===== config.mk =====
export PLATFORM = asap7
export DESIGN_NAME = inst_queue
export DESIGN_NICKNAME = d
export VERILOG_FILES = /design/src/rtl/inst_queue_pkg.sv /design/src/rtl/iq_ram.sv /design/src/rtl/inst_queue.sv
export SDC_FILE = /design/constraint.sdc
export NUM_CORES = 1
export LEC_CHECK = 0
export BUFFER_PORTS_ARGS = -buffer_cell BUFx2_ASAP7_75t_R
export CORE_UTILIZATION = 60
export CORNER = WC
export CTS_CLUSTER_SIZE = 30
export DETAILED_ROUTE_END_ITERATION = 7
export GPL_TIMING_DRIVEN = 0
export PLACE_DENSITY = 0.79
export SYNTH_ARGS = -nofsm -noshare
export SYNTH_HDL_FRONTEND = slang
export SYNTH_HIERARCHICAL = 1
export SYNTH_MINIMUM_KEEP_SIZE = 0
export SYNTH_SLANG_ARGS = --single-unit

===== constraint.sdc =====
# times in ps, capacitances in fF
create_clock -name clk_in -period 1070 [get_ports clk_in]
set_input_delay 107 -clock clk_in [delete_from_list [all_inputs] [get_ports clk_in]]
set_output_delay 107 -clock clk_in [all_outputs]
set_load 1 [all_outputs]

===== src/rtl/inst_queue_pkg.sv =====
// ---------------------------------------------------------------------------
// inst_queue_pkg
//   Shared widths, queue sizing defaults and the stored entry type for the
//   instruction queue that sits between instruction fetch and the decoder.
//   IQ_ID_WIDTH / IQ_ADDR_WIDTH : instruction word and pc widths
//   IQ_DEPTH / IQ_SLACK         : default queue depth and almost-full margin
//   iq_entry_t                  : one buffered {inst, pc} pair
// ---------------------------------------------------------------------------
package inst_queue_pkg;

    localparam int IQ_ID_WIDTH   = 32;
    localparam int IQ_ADDR_WIDTH = 32;
    localparam int IQ_DEPTH      = 16;
    localparam int IQ_SLACK      = 2;

    typedef struct packed {
        logic [IQ_ID_WIDTH-1:0]   inst;
        logic [IQ_ADDR_WIDTH-1:0] pc;
    } iq_entry_t;

endpackage


===== src/rtl/iq_ram.sv =====
// ---------------------------------------------------------------------------
// iq_ram
//   Storage array for the instruction queue: DEPTH entries of iq_entry_t,
//   one synchronous write port and one asynchronous read port. Contents are
//   not reset; occupancy tracking in the parent decides what is valid.
//   Ports:
//     clk_in      : clock
//     wr_en_in    : write strobe
//     wr_addr_in  : write index
//     wr_data_in  : entry to store
//     rd_addr_in  : read index
//     rd_data_out : entry at rd_addr_in (combinational)
// ---------------------------------------------------------------------------
module iq_ram
    import inst_queue_pkg::*;
#(
    parameter int DEPTH = IQ_DEPTH,
    parameter int AW    = $clog2(DEPTH)
) (
    input  logic          clk_in,
    input  logic          wr_en_in,
    input  logic [AW-1:0] wr_addr_in,
    input  iq_entry_t     wr_data_in,
    input  logic [AW-1:0] rd_addr_in,
    output iq_entry_t     rd_data_out
);

    iq_entry_t mem_q [DEPTH];

    always_ff @(posedge clk_in) begin
        if (wr_en_in) begin
            mem_q[wr_addr_in] <= wr_data_in;
        end
    end

    // Head entry must be visible in the same cycle the count becomes non-zero.
    assign rd_data_out = mem_q[rd_addr_in];

endmodule


===== src/rtl/inst_queue.sv =====
// ---------------------------------------------------------------------------
// inst_queue
//   Instruction FIFO between fetch and decode. Buffers fetched {inst, pc}
//   pairs, presents the oldest to the decoder, flushes on a JAL redirect or a
//   ROB mispredict flush, and raises almost-full early so fetch can stop
//   while its in-flight requests still have room.
//   Ports:
//     clk_in, rst_n_in               : clock, async active-low reset
//     rdy_in                         : global ready, low freezes all state
//     if_instqueue_en_in/_inst_in/_pc_in : push from fetch
//     instqueue_if_full_out          : almost-full back-pressure to fetch
//     instqueue_decoder_en_out/_inst_out/_pc_out : head entry to decoder
//     decoder_instqueue_rdy_in       : decoder consumes head
//     decoder_instqueue_rst_in       : flush (JAL redirect)
//     rob_instqueue_rst_in           : flush (mispredict / exception)
//     instqueue_overflow_out         : sticky, push seen while completely full
// ---------------------------------------------------------------------------
module inst_queue
    import inst_queue_pkg::*;
#(
    parameter int DEPTH = IQ_DEPTH,
    parameter int SLACK = IQ_SLACK
) (
    input  logic                     clk_in,
    input  logic                     rst_n_in,
    input  logic                     rdy_in,
    input  logic                     if_instqueue_en_in,
    input  logic [IQ_ID_WIDTH-1:0]   if_instqueue_inst_in,
    input  logic [IQ_ADDR_WIDTH-1:0] if_instqueue_pc_in,
    output logic                     instqueue_if_full_out,
    output logic                     instqueue_decoder_en_out,
    output logic [IQ_ID_WIDTH-1:0]   instqueue_decoder_inst_out,
    output logic [IQ_ADDR_WIDTH-1:0] instqueue_decoder_pc_out,
    input  logic                     decoder_instqueue_rdy_in,
    input  logic                     decoder_instqueue_rst_in,
    input  logic                     rob_instqueue_rst_in,
    output logic                     instqueue_overflow_out
);

    localparam int PTR_W = $clog2(DEPTH);
    localparam int CNT_W = PTR_W + 1;
    localparam logic [CNT_W-1:0] DEPTH_CNT = CNT_W'(DEPTH);
    localparam logic [CNT_W-1:0] AFULL_CNT = CNT_W'(DEPTH - SLACK);

    logic [PTR_W-1:0] head_q, head_d;
    logic [PTR_W-1:0] tail_q, tail_d;
    logic [CNT_W-1:0] count_q, count_d;
    logic             overflow_q, overflow_d;

    logic      flush;
    logic      has_room;
    logic      push;
    logic      pop;
    logic      wr_en;
    iq_entry_t wr_entry;
    iq_entry_t head_entry;

    assign flush    = decoder_instqueue_rst_in | rob_instqueue_rst_in;
    assign has_room = (count_q != DEPTH_CNT);
    assign push     = if_instqueue_en_in & has_room;
    assign pop      = (count_q != '0) & decoder_instqueue_rdy_in;
    // Storage is only written when the push actually commits.
    assign wr_en    = rdy_in & ~flush & push;

    assign wr_entry.inst = if_instqueue_inst_in;
    assign wr_entry.pc   = if_instqueue_pc_in;

    iq_ram #(
        .DEPTH (DEPTH),
        .AW    (PTR_W)
    ) u_ram (
        .clk_in      (clk_in),
        .wr_en_in    (wr_en),
        .wr_addr_in  (tail_q),
        .wr_data_in  (wr_entry),
        .rd_addr_in  (head_q),
        .rd_data_out (head_entry)
    );

    always_comb begin
        head_d     = head_q;
        tail_d     = tail_q;
        count_d    = count_q;
        overflow_d = overflow_q;
        if (rdy_in) begin
            if (flush) begin
                // Flush wins over same-cycle push/pop; overflow is kept.
                head_d  = '0;
                tail_d  = '0;
                count_d = '0;
            end else begin
                if (push) begin
                    tail_d = tail_q + PTR_W'(1);
                end
                if (pop) begin
                    head_d = head_q + PTR_W'(1);
                end
                unique case ({push, pop})
                    2'b10:   count_d = count_q + CNT_W'(1);
                    2'b01:   count_d = count_q - CNT_W'(1);
                    default: count_d = count_q;
                endcase
                // Judged on the pre-pop count: a pop in the same cycle does
                // not rescue a push that arrived while completely full.
                if (if_instqueue_en_in && !has_room) begin
                    overflow_d = 1'b1;
                end
            end
        end
    end

    always_ff @(posedge clk_in or negedge rst_n_in) begin
        if (!rst_n_in) begin
            head_q     <= '0;
            tail_q     <= '0;
            count_q    <= '0;
            overflow_q <= 1'b0;
        end else begin
            head_q     <= head_d;
            tail_q     <= tail_d;
            count_q    <= count_d;
            overflow_q <= overflow_d;
        end
    end

    assign instqueue_decoder_en_out   = (count_q != '0);
    assign instqueue_decoder_inst_out = head_entry.inst;
    assign instqueue_decoder_pc_out   = head_entry.pc;
    assign instqueue_if_full_out      = (count_q >= AFULL_CNT);
    assign instqueue_overflow_out     = overflow_q;

endmodule


# Yosys cells after proc, flatten, opt, wreduce, memory -nomap -nowiden
# Memories as Yosys holds them, arrays and structs flattened.
# Cells that the tools add are included.
# op_classes
add_sub_neg,4
n_lt_le_gt_ge,1
eq_ne,3
n_mux,8
n_bitwise,6
n_reduce_logical,10
# op_table
cell,n
4-bit two-way mux,4
5-bit case mux with 2 select lines,1
"4-bit by 1-bit adder with 4-bit output, second input constant",2
2-bit AND reduction,3
"5-bit by 1-bit adder with 5-bit output, second input constant",1
"5-bit by 4-bit >= comparator with 1-bit output, second input constant",1
5-bit two-way mux,1
"5-bit inequality test, second input constant",1
5-bit nonzero test,1
"5-bit by 1-bit subtractor with 5-bit output, second input constant",1
1-bit AND,4
2-bit nonzero test,2
3-bit AND reduction,1
3-bit nonzero test,1
"2-bit by 1-bit equality test with 1-bit output, second input constant",1
"2-bit equality test, second input constant",1
1-bit two-way mux,2
1-bit logical AND,1
1-bit zero test,1
1-bit inverter,1
1-bit bitwise OR,1
# word_totals
register_bits,14
ram_bits,1024
input_bits,71
mem_count,1
# mem_list
name,depth,word_bits,read_ports,rd_ports_with_merged_regs,wr,line_no,text
u_ram.mem_q,16,64,1,0,1,iq_ram.sv:28,iq_entry_t mem_q [DEPTH];

# Depth between registers and ports, before layout
# logic_depth
word_depth,6
mapped_depth,11
mapped_depth_nobuf,10

# Modules after synthesis
# The synthesis kept the hierarchy.
# by_module_without_submodules
mod,instances,cells_per_inst,area_per_inst_um2,seq_area_each_um2
iq_ram,1,5316,680.799,298.598
inst_queue,1,115,14.974,5.307

# Worst setup path after synthesis
# OpenSTA, ideal clock, no wires.
# synth_timing
kind,reg-to-reg
from,register count_q[1]
to,register count_q[3]
arrival_time_ps,523.3
t_required_ps,1035.5
path_slack_ps,512.2
path_stages_with_launch,10
n_path_buf,0
period_less_slack_ps,557.8
path_cell_list,DFFASRHQNx1 -> AND5x1 -> NOR2x1 -> AND2x2 -> INVx1 -> FAx1 -> FAx1 -> OR3x1 -> AND4x1 -> AO211x2
# synth_between
elab_chain_cells,5
word_cells_on_any_way,12
# synth_lines
item,line_no,text
from (decl),inst_queue.sv:47,"logic [CNT_W-1:0] count_q, count_d;"
from (signal assigned),inst_queue.sv:121,count_q <= count_d;
5-bit inequality test / 5-bit nonzero test (equally long branches),"inst_queue.sv:59, inst_queue.sv:61",
"1-bit AND, on equally long branches","inst_queue.sv:60, inst_queue.sv:61",
2-bit by 1-bit equality test with 1-bit output / 2-bit equality test (equally long branches),inst_queue.sv:98,"unique case ({push, pop})"
5-bit case mux with 2 select lines / 3-bit nonzero test (equally long branches),--,
5-bit two-way mux / 2-bit AND reduction (equally long branches),--,
# Parallel ways exist; a longest one is shown, timed or not.
# A chain may end at the register's enable or synchronous reset.

# Worst setup path after layout
# layout_timing
from,register head_q[0]
to,output port instqueue_decoder_pc_out[25]
# layout_between
elab_chain_cells,1
# layout_lines
item,line_no,text
from (decl),inst_queue.sv:45,"logic [PTR_W-1:0] head_q, head_d;"
from (signal assigned),inst_queue.sv:114,head_q <= '0;
from (signal assigned),inst_queue.sv:119,head_q <= head_d;
memory read 16 x 64 bit,--,
to (decl),inst_queue.sv:33,"output logic [IQ_ADDR_WIDTH-1:0] instqueue_decoder_pc_out,"
# No other way between the ends.

==> results.py <==
metrics = {
    "logic_synthesis": {
        "post_synth_and_or_nand_nor_area_fraction_pct": 21.7,
        "synthesized_area_fraction_occupied_by_ao_oa_aoi_and_oai_cells_pct": 24.8,
        "synth_cell_types": 38,
        "main_combinational_cell_family_by_area_after_synthesis": "compound AO/OA/AOI/OAI gates",
        "synth-seq-area-share_pct": 43.7,
        "postSynthAreaPerCell_um2": 0.128,
        "syn-cell-area_um2": 696,
        "postSynthRegisterBits": 1038,
        "synth_fa_ha_area_share_pct": 0.0587,
        "synth-async-reset-ratio_pct": 1.35,
        "post_synth_xor_area_fraction_pct": 0.0231,
        "yosys_warnings": 33,
        "yosys_most_used_dff": "DFFHQNx1_ASAP7_75t_R",
        "mapped_cells": 5431,
    },
    "power_and_ir_drop": {
        "power_switching_mw": 0.598,
        "p_leak_nw": 9800,
        "clock_power_share_pct": 30.1,
        "internal_power_mw": 1.76,
        "comb_power_share_pct": 22.6,
        "switching_fraction_pct": 25.2,
        "seq_power_share_pct": 47.3,
        "power-per-cell-area_nw_per_um2": 3170,
        "irDropWorstVdd_uv": 1840,
    },
    "run_status": {
        "status": "completed",
    },
    "clocking": {
        "insertion_delay_ps": 160,
        "worst_case_clock_buffer_depth": 3,
        "tritoncts_clock_tree": "built",
        "numClockSinks": 1038,
        "cts_resized": 0,
        "cts-root-buf": "BUFx8_ASAP7_75t_R",
        "clk_transition_reported_paths_ps": 24,
        "cts_buffers": 57,
        "htreeDepth": 2,
        "cts_setup_buffers": 0,
    },
    "worst_setup_path": {
        "criticalPathCategory": "register to primary output",
        "timing.critical_path.slowest_cell_delay_ps": 108,
        "cp_num_buf_inv": 5,
        "top_delay_family_on_crit_path": "buffers and inverters",
        "crit_top_cell": "BUFx2_ASAP7_75t_R",
        "timing.critical_path.to_type": "primary output",
        "worst_ep_required_time_ps": 963,
        "path_max_fanout": 10,
        "path_cells": "INVx1 > INVx1 > BUFx2 > BUFx2 > OA211x2 > OA33x2 > AND2x4 > BUFx2",
        "crit_path_start_kind": "register",
        "cpMaxStageDelayCell": "DFFASRHQNx1_ASAP7_75t_R",
        "critical_path_arrival_ps": 760,
    },
    "timing": {
        "achievable-frequency_mhz": 1150,
        "clock_skew_ps": 19.3,
        "timing.setup.tns_ps": 0,
        "timing.final.crit_share_pct": 81.0,
        "finalHoldViolCount": 0,
        "worst-slew-pin-transition_ps": 297,
        "grt_setup_unrepaired": "no",
        "worst_slew_margin_rel_pct": 7.15,
        "drv_slew": 0,
        "setup_viol": 0,
        "period_minus_slack_ps": 867,
    },
    "detailed_routing": {
        "drc": 0,
        "detail_route.iter0.violations": 1385,
        "drt-pass1-iter-count": 5,
        "route.vias.total": 49171,
        "final_antenna_net_count": 0,
        "viasPerCell": 8.10,
        "m3_length_um": 8330,
        "detail_route.wirelength.m2_um": 6060,
        "drt-total-wl_um": 17100,
        "detailroute.wirelength.m4_um": 2300,
        "route.detailed.wl_per_inst_um": 2.81,
    },
    "final_layout": {
        "final-seq-area_um2": 304,
        "areaGrowthSynthToFinish_pct": 7.35,
        "final_common_cell": "DFFHQNx1_ASAP7_75t_R",
        "post_route_cells_drive_above_1_share_pct": 28.8,
        "utilization_pct": 65.1,
        "multi_input_area_um2": 324,
        "finish.net_count": 5780,
        "num-fill-cells": 5993,
        "antenna-diode-count": 0,
        "final_cell_mix": "DFFHQNx1_ASAP7_75t_R, AO21x1_ASAP7_75t_R, NOR2x1_ASAP7_75t_R, NAND2x1_ASAP7_75t_R, INVx1_ASAP7_75t_R",
        "finish.cell_count_without_fillers": 6068,
    },
    "grt": {
        "via_count_of_the_first_global_routing_pass": 43439,
        "grt_first_pass_wirelength_um": 24900,
        "grt_max_degree": 25,
        "overflow": 0,
        "grt_use_total_pct": 15.3,
    },
    "place": {
        "gp_congestion": 0.606,
        "place_hpwl_um": 12300,
        "placedCellCount": 5893,
        "port-buffer-count": 136,
    },
    "min_path": {
        "hp-class": "input pin to register",
    },
    "job": {
        "cap_violations": 0,
    },
    "floorplanning": {
        "core_um2": 1150,
        "num_rows": 125,
        "die_extent_in_x_um": 36.1,
        "total_i_o_pin_count": 138,
        "fp.dieArea_um2": 1300,
        "chip_height_um": 36.1,
        "floorplan.initialDensity_pct": 60.6,
    },
}
==> tightest hold or removal path, cell delays in order <==
cell	delay (ps)
BUFx2_ASAP7_75t_R	27
AND5x1_ASAP7_75t_R	33
OR2x2_ASAP7_75t_R	33
==> synthesized netlist by cell type, types with 6 or more instances <==
cell type	instances	area [um^2]
INVx1_ASAP7_75t_R	534	23.4
OA21x2_ASAP7_75t_R	133	13.6
AND2x4_ASAP7_75t_R	65	9.48
BUFx4f_ASAP7_75t_R	30	3.50
NOR2x1_ASAP7_75t_R	906	79.3
DFFHQNx1_ASAP7_75t_R	1024	299
OR4x1_ASAP7_75t_R	8	0.816
BUFx6f_ASAP7_75t_R	53	7.73
OA211x2_ASAP7_75t_R	512	59.7
OA33x2_ASAP7_75t_R	128	18.7
AND3x1_ASAP7_75t_R	6	0.525
BUFx3_ASAP7_75t_R	134	11.7
BUFx2_ASAP7_75t_R	267	19.5
AND5x1_ASAP7_75t_R	10	1.17
OR2x2_ASAP7_75t_R	7	0.612
DFFASRHQNx1_ASAP7_75t_R	14	5.31
AO21x1_ASAP7_75t_R	907	79.3
NAND2x1_ASAP7_75t_R	651	56.9
==> cells by family (layout without fill, tap and decap cells) <==
| group | count (synthesis) | count (layout) |
|---|---|---|
| flops | 1038 | 1038 |
| other cells | 1 | 14 |
| xor+xnor | 1 | 1 |
| buf+inv | 1027 | 1338 |
| simple gates | 1673 | 1673 |
| compound gates | 1689 | 1689 |
| fa+ha+maj | 2 | 2 |
==> cell type report <==
type,instances,share of cell area (%)
multi-input cells,3365,43.4
flip-flops and latches,1038,40.7
plain buffers,491,5.88
clock buffers,92,3.33
inverters,536,3.14
repair buffers,204,1.99
well taps,313,1.22
clock inverters,15,0.224
tie cells,14,0.0820
==> path summary, 6_finish.rpt <==
path,startpoint,endpoint,slack (ps),cells past startpoint
min,if_instqueue_en_in,instqueue_overflow_out,19,3
max,head_q[0],instqueue_decoder_pc_out[25],203,8
max reg2reg,count_q[1],u_ram/mem_q[14][32],405,8
min in group asynchronous,rst_n_in,head_q[0],22,4
max in group asynchronous,rst_n_in,count_q[1],1006,4
min reg2reg,u_ram/mem_q[13][15],u_ram/mem_q[13][15],98,2
==> flip-flops by register name, indices dropped and copies added, names as in the netlist <==
signal	cells
count_q	5
instqueue_overflow_out	1
u_ram/mem_q	1024
tail_q	4
head_q	4
==> power groups by stage <==
stage	Clock (mW)	Combinational (mW)	Sequential, mW
after global routing	0.738	0.553	1.12
after detailed placement	0	0.525	1.15
after global placement	0	0.522	1.15
after CTS	0.712	0.531	1.12
final	0.713	0.534	1.12
after floorplan	0	0.413	1.14
==> per-stage QoR <==
| stage | total power [mW] | area, um^2 | hold slack [ps] | setup WS (ps) |
|---|---|---|---|---|
| 2_1_floorplan | 1.56 | 696 | 78.8 | 512 |
| 3_3_place_gp | 1.67 | 715 | 97.3 | 381 |
| 3_5_place_dp | 1.67 | 715 | 96.8 | 376 |
| 4_1_cts | 2.36 | 747 | 6.78 | 195 |
| 5_1_grt | 2.42 | 747 | 5.44 | 176 |
| 6_report | 2.37 | 747 | 18.8 | 203 |
==> layer usage <==
layer,vias up,part of all wire [%],GRT usage (%)
M7,-,0,0
M6,0,0.023,0
M5,4,2.1,2.47
M4,261,13,3.45
M3,3522,49,32.0
M2,26869,36,36.3
M1,18515,-,-
==> repair_timing <==
action / in CTS / in global routing
hold endpoints to repair: 401 / 0
hold buffers: 68 / 0
setup endpoints to repair: 0 / 0
Power figures use the tool's default switching activity.
